File: config.mk
export PLATFORM = ihp-sg13g2
export DESIGN_NAME = decode_queue
export DESIGN_NICKNAME = d
export VERILOG_FILES = /design/src/rtl/decode_queue.sv
export SDC_FILE = /design/constraint.sdc
export NUM_CORES = 1
export LEC_CHECK = 0
export BUFFER_PORTS_ARGS = -buffer_cell sg13g2_buf_2
export CAP_MARGIN = 10
export CORE_MARGIN = 20
export CORE_UTILIZATION = 60
export CTS_BUF_LIST = sg13g2_buf_4 sg13g2_buf_8
export DETAILED_ROUTE_END_ITERATION = 6
export GPL_ROUTABILITY_DRIVEN = 0
export MAX_ROUTING_LAYER = Metal4
export PLACE_DENSITY = 0.87
export SYNTH_ARGS = -nofsm -noshare
export SYNTH_HDL_FRONTEND = slang
export SYNTH_SLANG_ARGS = --single-unit
export TNS_END_PERCENT = 50
File: constraint.sdc
create_clock -name clk -period 1.55 [get_ports clk]
set_clock_uncertainty 0.05 [all_clocks]
set_input_delay 0.0775 -clock clk [delete_from_list [all_inputs] [get_ports clk]]
set_output_delay 0.0775 -clock clk [all_outputs]
set_load 0.03 [all_outputs]
File: src/rtl/decode_queue.sv
// rtl/decode_queue.sv - circular decoded-instruction queue with load-use hazard lookup
//
// Buffers decoded instructions between the decode and execute stages. Each entry
// holds a payload bundle plus the destination register and the regwrite/memread
// sideband flags. The sideband flags feed a combinational lookup that reports
// whether any queued load writes a register that the instruction now in decode
// reads.
//
// Ports:
//   clk          system clock
//   Rst          asynchronous active-high reset
//   in_valid     decode stage presents an instruction
//   in_ready     queue accepts an instruction this cycle
//   in_payload   decoded bundle (PAYLOAD_W)
//   in_rd        destination register of the incoming instruction
//   in_regwrite  incoming instruction writes in_rd
//   in_memread   incoming instruction is a load
//   out_valid    head entry is valid
//   out_ready    execute stage consumes the head entry
//   out_payload  head bundle (zero when the queue is empty)
//   out_rd       head destination register (zero when empty)
//   out_regwrite head regwrite flag (zero when empty)
//   out_memread  head memread flag (zero when empty)
//   flush        squash: discards all entries on the next edge
//   hold         freezes the queue (flush still wins)
//   query_rs1    first source register of the instruction in decode
//   query_rs2    second source register of the instruction in decode
//   load_hz      a queued load writes query_rs1 or query_rs2
//   count        number of valid entries (CNT_W)
module decode_queue #(
  parameter int PAYLOAD_W = 128,
  parameter int DEPTH     = 4,
  parameter int CNT_W     = $clog2(DEPTH) + 1
) (
  input  logic                 clk,
  input  logic                 Rst,
  input  logic                 in_valid,
  output logic                 in_ready,
  input  logic [PAYLOAD_W-1:0] in_payload,
  input  logic [4:0]           in_rd,
  input  logic                 in_regwrite,
  input  logic                 in_memread,
  output logic                 out_valid,
  input  logic                 out_ready,
  output logic [PAYLOAD_W-1:0] out_payload,
  output logic [4:0]           out_rd,
  output logic                 out_regwrite,
  output logic                 out_memread,
  input  logic                 flush,
  input  logic                 hold,
  input  logic [4:0]           query_rs1,
  input  logic [4:0]           query_rs2,
  output logic                 load_hz,
  output logic [CNT_W-1:0]     count
);

  localparam int PTR_W = $clog2(DEPTH);

  logic [PAYLOAD_W-1:0] mem_payload  [DEPTH];
  logic [4:0]           mem_rd       [DEPTH];
  logic                 mem_regwrite [DEPTH];
  logic                 mem_memread  [DEPTH];

  logic [PTR_W-1:0] head;
  logic [PTR_W-1:0] tail;

  logic full;
  logic empty;
  logic push;
  logic pop;

  assign full  = (count == CNT_W'(DEPTH));
  assign empty = (count == '0);

  // Rst is folded in so in_ready reads low for the whole reset pulse, not just
  // after the asynchronous clear has propagated through count.
  assign in_ready  = !full && !hold && !flush && !Rst;
  assign out_valid = !empty && !hold;

  assign push = in_valid && in_ready;
  assign pop  = out_valid && out_ready && !flush;

  always_ff @(posedge clk or posedge Rst) begin
    if (Rst) begin
      head  <= '0;
      tail  <= '0;
      count <= '0;
    end else if (flush) begin
      head  <= '0;
      tail  <= '0;
      count <= '0;
    end else begin
      // hold needs no branch: it already forces push and pop low.
      if (push) tail <= tail + 1'b1;
      if (pop)  head <= head + 1'b1;
      case ({push, pop})
        2'b10:   count <= count + 1'b1;
        2'b01:   count <= count - 1'b1;
        default: count <= count;
      endcase
    end
  end

  // Storage is left unreset; every reader below masks it with the valid window.
  always_ff @(posedge clk) begin
    if (push) begin
      mem_payload[tail]  <= in_payload;
      mem_rd[tail]       <= in_rd;
      mem_regwrite[tail] <= in_regwrite;
      mem_memread[tail]  <= in_memread;
    end
  end

  assign out_payload  = empty ? '0    : mem_payload[head];
  assign out_rd       = empty ? 5'd0  : mem_rd[head];
  assign out_regwrite = empty ? 1'b0  : mem_regwrite[head];
  assign out_memread  = empty ? 1'b0  : mem_memread[head];

  // An entry is live when its distance from head (modulo DEPTH) is below count.
  // With count==DEPTH every distance qualifies, so a full queue needs no special case.
  logic [PTR_W-1:0] entry_offs [DEPTH];
  logic [DEPTH-1:0] entry_hz;

  for (genvar i = 0; i < DEPTH; i++) begin : g_hz
    assign entry_offs[i] = PTR_W'(i) - head;
    assign entry_hz[i]   = (CNT_W'(entry_offs[i]) < count)
                           && mem_memread[i] && mem_regwrite[i]
                           && (mem_rd[i] != 5'd0)
                           && ((mem_rd[i] == query_rs1) || (mem_rd[i] == query_rs2));
  end

  assign load_hz = |entry_hz;

endmodule

==> summary.txt, run 1 <==
Setup path
  • R2r worst-path depth: 9
  • Worst EP required: roughly 1.4 ns
  • Crit-path max FO: 5
  • Arrival time worst endpoint: 1.41 ns
  • CP Capture Type: primary output
  • R2r setup slk: 0.09 ns
  • Crit path kind: flop to primary output
  • Startpoint types: flop

Placed design
  • Port Buffers: 291
  • Inst Count DP: 2,523
  • Pre-CTS setup slack: 0.00924 ns
  • DPL Wire Length: 66,300 um

Outcome
  • Run status: complete, but fails checks
  • Failing checks: fanout limit

Drt
  • Routed wire length: 90,600 um
  • Vias: between 15,000 and 20,000
  • DRC: 0
  • WL per Instance: 32.7 um
  • Metal2 WL: a little over 50,000 um
  • Metal4 WL: 1410 um
  • Pre-Repair DR Iteration Count: 4
  • DRT iter0 DRCs: 695
  • Antenna viol nets, final: 0
  • Wire length on Metal3: approximately 38,000 um
  • Avg Vias per Cell: between 5 and 6

Worst hold path
  • Hold Path Depth: 5
  • Hold WC Path Type: primary input to flop

Finish
  • Fillers: 2,701
  • Area growth, synth to finish: 23.9%
  • Non-filler cells in the finished layout: 2,773
  • Diode count: 0
  • Final net count: around 2,900
  • Most frequent cells in the layout: mux2_1, dfrbpq_1, tiehi
  • Layout cell share with drive strength beyond 1: about 21%

Power and ir drop
  • Switching Fraction: 15.8%
  • Switching pwr: 5.10 mW
  • Internal: 27.2 mW
  • Sequential group share of total power: 64.9%
  • Worst VDD drop: 18.4 mV
  • Pwr Density: roughly 550 nW/um2
  • Clock Power Share: 25.3%
  • Comb pwr share: 9.7%
  • Leak: 1700 nW

CTS
  • Max Buffers Root-to-Sink: 3
  • Clock latency on the worst-skew pair: 0.35 ns
  • CTS tree: built
  • Root buffer cell: buf_8
  • Depth of the CTS H-tree: 4
  • Clock Sinks: 547
  • TritonCTS buffer count: 86
  • Clock transition at the registers of the reported paths: 0.03 ns

Synthesis
  • Synthesized flop and latch total: 547
  • Avg Inst Size Synth: ~29 um2
  • Yosys top cell by area: dfrbpq_1
  • Synth top area cells: dfrbpq_1, mux2_1, mux4_1
  • Synth top area share: 56.3%
  • Cell Area, Synth: 47,600 um2
  • Sequential element share of the synthesized area: about 56%
  • Ys flop type: dfrbpq_1
  • Synth warn: 1
  • Count of different cell masters after synthesis: 33
  • Mapped Cells: 1,640

Global routing
  • Number of global-route vias before repair: 17,700
  • First-pass GRT wire length: 135,000 um
  • Largest net degree at the start of global routing: 17
  • Initial antenna violation count: 0
  • Total GRT Usage: 15.3%
  • GRT overflow: 0

Timing
  • Max transition margin: 88.4%
  • Setup violations, final: 0
  • Final Critical Period: between 1.5 and 2 ns
  • Final Cycle Share: 99.4%
  • Max-fanout violation count: 1
  • Final Max Slew Viols: 0
  • Final worst slack: 0.00872 ns
  • Fmax: between 600 and 700 MHz
  • WHS: around 0.035 ns
  • Fin. Hold Viols: 0
  • Slew @ Worst Pin: 0.290 ns
  • RSZ-0062 raised after global routing: true

Floorplan
  • Row cnt: 73
  • Die Width: 322 um
  • # IOs: 292
  • Die height: 322 um
  • Starting density of the core: 61.3%
  • Die footprint: 103,000 um2
  • # Taps: 0
  • Core ar.: 77,600 um2

Job
  • Max-Cap Viols: 0
-- path summary, 6_finish.rpt --
| check | startpoint | to |
|---|---|---|
| worst max-delay path | mem_rd[3][2] | load_hz |
| worst min-delay path | Rst | count[2] |
| worst max register to register | count[0] | mem_payload[1][109] |
| worst min register to register | mem_payload[1][119] | mem_payload[1][119] |
| max in group asynchronous | Rst | tail[0] |
| min in group asynchronous | Rst | count[0] |
-- layout make-up --
cell class	instances	area, um2	area share [%]
inverters	4	21.8	0.0369
tie cells	540	3920	6.65
clock buffers	98	2310	3.92
clock inverters	1	7.26	0.0123
flip-flops and latches	547	26800	45.5
multi-input cells	940	17700	30.1
repair buffers	643	8130	13.8
-- logic make-up (layout without fill, tap and decap cells) --
family | after synthesis | after routing | synth area share [%]
AOI/OAI and AO/OA | 20 | 20 | 0.416
xor gates and xnor gates | 44 | 44 | 1.34
buffers and inverters | 152 | 746 | 6.61
DFF | 547 | 547 | 56.3
muxes | 676 | 676 | 31.5
other | 1 | 540 | 0.0153
and+or+nand+nor | 200 | 200 | 3.81
-- routing by layer --
layer	vias to the layer above	track usage (%)	share of wire (%)
Metal1	8263	-	-
Metal2	7508	28.5	57
Metal3	191	16.8	42
Metal4	0	0.120	1.6
Metal5	-	-	0
-- cell usage after synthesis (4+ instances only) --
master / number
a21oi_1: 10
a22oi_1: 4
buf_1: 59
buf_16: 44
buf_2: 20
buf_4: 8
buf_8: 17
dfrbpq_1: 547
inv_1: 4
mux2_1: 541
mux4_1: 135
nand2_1: 4
nand2b_1: 5
nand3_1: 9
nor2_1: 17
nor2b_1: 136
nor3_1: 15
nor4_1: 5
o21ai_1: 4
xnor2_1: 4
xor2_1: 40
-- power by group through the flow --
| stage | clock network [mW] | registers (mW) | logic [mW] |
|---|---|---|---|
| after floorplan | 0 | 21.0 | 2.15 |
| after global placement | 0 | 21.1 | 2.68 |
| after detailed placement | 0 | 21.2 | 2.74 |
| after CTS | 8.21 | 21.0 | 3.02 |
| after global routing | 8.71 | 21.1 | 3.35 |
| final | 8.19 | 21.0 | 3.15 |
-- through the flow --
| stage | utilization (%) | area, um2 | setup TNS (ns) | power [mW] |
|---|---|---|---|---|
| finish | 75.9 | 58900 | 0 | 32.3 |
| CTS | 74.9 | 58100 | -0.229 | 32.2 |
| global route | 75.9 | 58900 | -2.71 | 33.1 |
| detailed placement | 68.5 | 53200 | 0 | 23.9 |
| floorplan | - | 51500 | 0 | 23.1 |
| global placement | 68.5 | 53200 | 0 | 23.8 |
-- what timing repair did --
item,4_1_cts,5_1_grt
hold endpoints to repair,547,0
resized for setup,76,94
setup buffers,0,14
endpoints found under the setup margin,134,444
hold buffers,137,0
pin swaps,0,7
-- state kept, by name, summed over array words and instances (netlist names) --
name          flops
mem_payload     512
mem_rd           20
mem_regwrite      4
mem_memread       4
head              2
tail              2
count             3
-- worst max-delay path, cell delays in order, from the launching register on --
cell,delay (ns)
dfrbpq_1,0.24
nor4_1,0.22
nand2b_1,0.10
nand3_1,0.06
nor3_1,0.05
or4_1,0.27
buf_4,0.13
No activity file was read; power rests on OpenSTA's default activity.
==> run 2: changes to the inputs <==
Settings changed: RECOVER_POWER from default to 100.
==> run 2 against run 1 <==
  * The flow still finishes with violations (fanout limit)
  * Die area did not move
  * Via count rose by 0.16%
  * Register-to-register slack got worse by 0.08 ns
  * Non-clock buffer count did not move
  * Sequential cell count unchanged
  * Utilization hardly changed
  * Largest power group unchanged
  * Highest routed layer unchanged
==> summary.txt, run 2 (synthesis gave the netlist of run 1 again) <==
Drt
  • Avg Vias per Cell: 5.77 (+0.16%)
  • Pre-Repair DR Iteration Count: 4 (unchanged)
  • DRC: 0 (unchanged)
  • DRT iter0 DRCs: 641 (-7.8%)
  • Wire length on Metal3: 37,700 um (-0.12%)
  • Metal4 WL: 1540 um (+9.2%)
  • WL per Instance: 32.7 um (about the same)
  • DR top layer: Metal4
  • Antenna viol nets, final: 0 (unchanged)
  • Metal2 WL: 51,300 um (-0.27%)
  • Vias: 16,000 (+0.16%)
  • Routed wire length: 90,600 um (about the same)

CTS
  • Clock Sinks: 547 (unchanged)
  • Root buffer cell: buf_8
  • CTS tree: built
  • TritonCTS buffer count: 86 (unchanged)
  • Clock transition at the registers of the reported paths: 0.03 ns (about the same)
  • Clock latency on the worst-skew pair: 0.35 ns (about the same)
  • Depth of the CTS H-tree: 4 (unchanged)
  • Max Buffers Root-to-Sink: 3 (unchanged)

Timing
  • Final Max Slew Viols: 0 (unchanged)
  • Slew @ Worst Pin: 0.292 ns (+0.00164 ns)
  • Fin. Hold Viols: 0 (unchanged)
  • Final Cycle Share: 99.9% (+0.50 points)
  • Max-fanout violation count: 1 (unchanged)
  • Final worst slack: 0.00104 ns (-0.00768 ns)
  • Setup violations, final: 0 (unchanged)
  • Fmax: 646 MHz (-0.50%)
  • Final Critical Period: 1.55 ns (+0.00768 ns)
  • Max transition margin: 88.4% (about the same)
  • Setup TNS: 0 ns (unchanged)
  • RSZ-0062 raised after global routing: true

Placed design
  • Inst Count DP: 2,523 (unchanged)
  • Placed Instance Area: 53,200 um2 (unchanged)
  • Port Buffers: 291 (unchanged)
  • DPL Wire Length: 66,300 um (unchanged)
  • Pre-CTS setup slack: 0.00924 ns (unchanged)

Floorplan
  • # IOs: 292 (unchanged)
  • Die height: 322 um (unchanged)
  • Starting density of the core: 61.3% (unchanged)
  • Die Width: 322 um (unchanged)
  • Row cnt: 73 (unchanged)
  • # Taps: 0 (unchanged)
  • Core ar.: 77,600 um2 (unchanged)
  • Die footprint: 103,000 um2 (unchanged)

Setup path
  • Startpoint types: flop
  • Arrival time worst endpoint: 1.42 ns (about the same)
  • Crit path kind: flop to primary output
  • CP Capture Type: primary output
  • Crit-path max FO: 5 (unchanged)
  • Worst EP required: 1.42 ns (about the same)

Outcome
  • Run status: complete, but fails checks
  • Failing checks: fanout limit

Global routing
  • First-pass GRT wire length: 135,000 um (unchanged)
  • GRT overflow: 0 (unchanged)
  • Initial antenna violation count: 0 (unchanged)
  • Largest net degree at the start of global routing: 17 (unchanged)
  • Number of global-route vias before repair: 17,700 (unchanged)
  • Total GRT Usage: 15.3% (unchanged)

Job
  • Max-Cap Viols: 0 (unchanged)

Finish
  • Final net count: 2,913 (unchanged)
  • Area growth, synth to finish: 23.9% (about the same)
  • Fillers: 2,701 (unchanged)
  • Most frequent cells in the layout: dfrbpq_1, mux2_1, tiehi
  • Final Cell Area: 58,900 um2 (about the same)
  • Top reg by flops: mem_payload
  • Diode count: 0 (unchanged)
  • Layout cell share with drive strength beyond 1: 20.3% (-0.36 points)
  • Max reg flops: 512 (unchanged)
  • Commonest non-fill, non-tap cell in the layout: dfrbpq_1
  • Regs by FF count: mem_payload (512), mem_rd (20)
  • Final Core Density: 75.9% (about the same)
  • Non-filler cells in the finished layout: 2,773 (unchanged)

Power and ir drop
  • Pwr Density: 549 nW/um2 (about the same)
  • Leak: 1700 nW (about the same)
  • Worst VDD drop: 18.5 mV (about the same)

Worst hold path
  • Hold WC Path Type: primary input to flop
run 2: cell count changes in the layout (fill, tap and decap cells not counted):
cell	before	now
buf_1	74	82
dfrbpq_2	6	5
buf_2	319	311
dfrbpq_1	541	542
a21oi_1	9	10
a21oi_2	2	1
run 2: layout make-up:
type	instances	area [um2]	area share (%)
Clock buffer	98	2310	3.92
Clock inverter	1	7.26	0.0123
Inverter	4	21.8	0.0370
Multi-Input combinational cell	940	17700	30.1
Sequential cell	547	26800	45.5
Tie cell	540	3920	6.65
Timing Repair Buffer	643	8120	13.8
run 2: repair_timing:
item                                    in CTS  in global routing
endpoints found under the setup margin     134                444
hold endpoints to repair                   547                  0
setup buffers                                0                 14
hold buffers                               137                  0
resized for setup                           76                 94
pin swaps                                    0                  7
run 2: worst max-delay path, cell delays in order (launching register included):
cell and delay, ns:
dfrbpq_1 0.24, nor4_1 0.23, nand2b_1 0.10, nand3_1 0.06, nor3_1 0.05, or4_1 0.28
buf_4 0.12
run 2: power by group:
group          switching [mW]  internal [mW]
logic                    1.10           2.05
clock network            3.54           4.65
registers               0.453           20.5
run 2: metrics by stage:
step | hold slack, ns | total power [mW]
final | 0.0594 | 32.3
after global routing | 0.0385 | 33.1
after CTS | 0.00241 | 32.2
after detailed placement | 0.244 | 23.9
after global placement | 0.242 | 23.8
after floorplan | 0.148 | 23.1
run 2: layer usage:
metal / global-route usage (%) / up-vias
Metal4: 0.120 / 0
Metal1: - / 8265
Metal3: 16.8 / 213
Metal2: 28.5 / 7510
Metal5: - / -
run 2: final timing paths:
kind | slack (ns) | start | cells after the start | end
max reg2reg | 0.01 | count[0] | 9 | mem_payload[1][33]
min | 0.06 | Rst | 5 | count[2]
min in group asynchronous | 0.08 | Rst | 2 | count[0]
min reg2reg | 0.27 | mem_payload[1][119] | 1 | mem_payload[1][119]
max in group asynchronous | 1.34 | Rst | 2 | tail[0]
max | 0.001 | mem_rd[3][2] | 6 | load_hz
==> run 3: changes to the inputs <==
--- a/config.mk
+++ b/config.mk
@@ -16,4 +16,5 @@
 export PLACE_DENSITY = 0.87
 export RECOVER_POWER = 100
+export SKIP_CTS_REPAIR_TIMING = 1
 export SYNTH_ARGS = -nofsm -noshare
 export SYNTH_HDL_FRONTEND = slang
==> constraint.sdc (replaced) <==
create_clock -name clk -period 1.55 [get_ports clk]
set_clock_uncertainty 0.05 [all_clocks]
set_input_delay 0.2325 -clock clk [delete_from_list [all_inputs] [get_ports clk]]
set_output_delay 0.2325 -clock clk [all_outputs]
set_load 0.03 [all_outputs]
==> run 3 against run 2 <==
  * The flow finishes with violations (fanout limit, setup timing)
  * Hold slack worse by 0.012 ns
  * Clock-buffer cell count is 1 lower
  * Sequential power hardly changed
  * Final cell count is 4.6% lower
  * Sequential cell count stayed put
  * Utilization is 1.2 points lower
  * Sequential share of layout area is 0.73 points higher
  * Non-clock buffer count is 127 lower
  * Critical path depth is 1 higher
  * Register-to-register slack better by 0.08 ns
  * Critical path type unchanged
==> summary.txt, run 3 (synthesis gave the netlist of run 1 again) <==
Setup path
  • FF-to-FF End: mem_payload[3][16]
  • R2r worst-path depth: 9 (unchanged)
  • Worst path cell trace: buf_8, o21ai_1, nand2_1, a21oi_2, nor3_1, or4_1, buf_8
  • Critical Path Most Common Cell: buf_8
  • Worst EP required: 1.27 ns (-0.15 ns)
  • Worst r2r src: count[1]
  • Worst path max stage delay: 0.26 ns (-0.02 ns)
  • Arrival time worst endpoint: 1.39 ns (-0.03 ns)
  • Crit-path max FO: 5 (unchanged)
  • Startpoint types: flop
  • R2r setup slk: 0.09 ns (+0.08 ns)
  • Crit path kind: flop to primary output
  • CP Capture Type: primary output
  • Crit-path slowest cell: or4_1

Timing
  • Fin. Hold Viols: 0 (unchanged)
  • Final Max Slew Viols: 0 (unchanged)
  • Final worst slack: -0.125 ns (-0.126 ns)
  • Max-fanout violation count: 1 (unchanged)
  • Setup violations, final: 80 (+80)
  • Setup TNS: -2.65 ns (-2.65 ns)
  • RSZ-0062 raised after global routing: true
  • Slew @ Worst Pin: 0.223 ns (-0.0690 ns)
  • Final Critical Period: 1.67 ns (+0.126 ns)
  • Fmax: 597 MHz (-7.5%)
  • Final Cycle Share: 108% (+8.1 points)
  • Max transition margin: 91.1% (+2.8 points)

CTS
  • CTS tree: built
  • Clock latency on the worst-skew pair: 0.35 ns (about the same)
  • TritonCTS buffer count: 86 (unchanged)
  • Clock transition at the registers of the reported paths: 0.03 ns (about the same)
  • Clock Sinks: 547 (unchanged)
  • Max Buffers Root-to-Sink: 3 (unchanged)
  • Depth of the CTS H-tree: 4 (unchanged)
  • Root buffer cell: buf_8

Global routing
  • First-pass GRT wire length: 128,000 um (-5.0%)
  • Total GRT Usage: 14.6% (-0.70 points)
  • Initial antenna violation count: 0 (unchanged)
  • GRT overflow: 0 (unchanged)
  • Largest net degree at the start of global routing: 17 (unchanged)
  • Number of global-route vias before repair: 17,000 (-3.7%)

Drt
  • Antenna viol nets, final: 0 (unchanged)
  • Routed wire length: 88,600 um (-2.2%)
  • Pre-Repair DR Iteration Count: 4 (unchanged)
  • DRC: 0 (unchanged)
  • WL per Instance: 33.5 um (+2.6%)
  • Vias: 15,400 (-3.6%)
  • DRT iter0 DRCs: 637 (-0.62%)
  • Avg Vias per Cell: 5.82 (+1.0%)

Floorplan
  • Core ar.: 77,600 um2 (unchanged)
  • # Taps: 0 (unchanged)
  • Die height: 322 um (unchanged)
  • Die Width: 322 um (unchanged)
  • Row cnt: 73 (unchanged)
  • Starting density of the core: 61.3% (unchanged)
  • # IOs: 292 (unchanged)
  • Die footprint: 103,000 um2 (unchanged)

Finish
  • Area growth, synth to finish: 22.0%
  • Regs by FF count: mem_payload (512), mem_rd (20)
  • Max reg flops: 512 (unchanged)
  • Diode count: 0 (unchanged)
  • Layout cell share with drive strength beyond 1: 24.0% (+3.7 points)
  • Top reg by flops: mem_payload
  • Non-filler cells in the finished layout: 2,645 (-4.6%)
  • Final net count: 2,786 (-4.4%)
  • Commonest non-fill, non-tap cell in the layout: mux2_1
  • Most frequent cells in the layout: mux2_1, tiehi, dfrbpq_1

Placed design
  • DPL Wire Length: 66,000 um (-0.45%)
  • Port Buffers: 291 (unchanged)
  • Inst Count DP: 2,518 (-0.20%)

Worst hold path
  • Worst Hold Path EP: mem_payload[2][56]
  • Hold Crit Start: in_payload[56]
  • Hold WC Path Type: primary input to flop
  • Hold Path Depth: 2 (-3)

Power and ir drop
  • Pwr Density: 556 nW/um2 (+1.3%)
  • Worst VDD drop: 9.80 mV (-47%)
  • Leak: 1740 nW (+2.0%)

Outcome
  • Run status: complete, but fails checks
  • Failing checks: fanout limit, setup timing

Job
  • Max-Cap Viols: 0 (unchanged)
run 3: cell types whose count changed in the layout (fill, tap and decap cells not counted), sizes merged:
cell         delta
dlygate4sd3   -122
buf             -5
dlygate4sd2     -1
run 3: critical path: cells and delay by family, from the launching register on:
kind / cells / cell delay (ns)
AND/OR/NAND/NOR: 3 / 0.43
buffers and inverters: 2 / 0.20
AO/OA/AOI/OAI: 2 / 0.22
flip-flops: 1 / 0.20
run 3: worst max-delay path by stage:
stage                        start                  to  slack, ns  depth (start not counted)
after CTS                  head[0]     out_payload[22]      -0.26                          6
final                      head[0]             load_hz      -0.12                          7
after detailed placement      hold     mem_regwrite[3]      -0.05                          9
after global placement        hold        mem_rd[3][4]      -0.02                          9
after global routing       head[0]             load_hz      -0.22                          7
after floorplan           count[1]  mem_payload[1][10]       0.04                         10
run 3: routing by layer:
metal / track usage [%] / vias to the layer above / routed length, um
Metal5: - / - / 0
Metal4: 0.0579 / 0 / 1250
Metal3: 16.8 / 194 / 37500
Metal2: 26.3 / 7214 / 49800
Metal1: - / 7997 / -
run 3: through the flow:
stage / utilization, % / hold WS, ns / worst slack, ns / total power, mW / area [um2]
3_3_place_gp: 69.1 / 0.258 / -0.0175 / 23.8 / 53700
4_1_cts: 72.1 / -0.00322 / -0.258 / 31.9 / 56000
5_1_grt: 74.7 / -0.000145 / -0.221 / 33.0 / 58000
2_1_floorplan: - / 0.249 / 0.0351 / 23.1 / 51500
3_5_place_dp: 69.1 / 0.259 / -0.0459 / 23.9 / 53700
6_report: 74.7 / 0.0473 / -0.125 / 32.2 / 58000
run 3: layout make-up:
class | count | area [um2]
clock buffers | 97 | 2290
clock inverters | 1 | 10.9
fillers | 2833 | 19600
inverters | 4 | 21.8
multi-input cells | 940 | 17800
flip-flops and latches | 547 | 26800
tie cells | 540 | 3920
repair buffers | 516 | 7110
run 3: where the power goes:
part / internal [mW] / total, mW / switching (mW)
clock network: 4.60 / 8.17 / 3.57
logic: 1.99 / 3.08 / 1.09
registers: 20.6 / 21.0 / 0.447
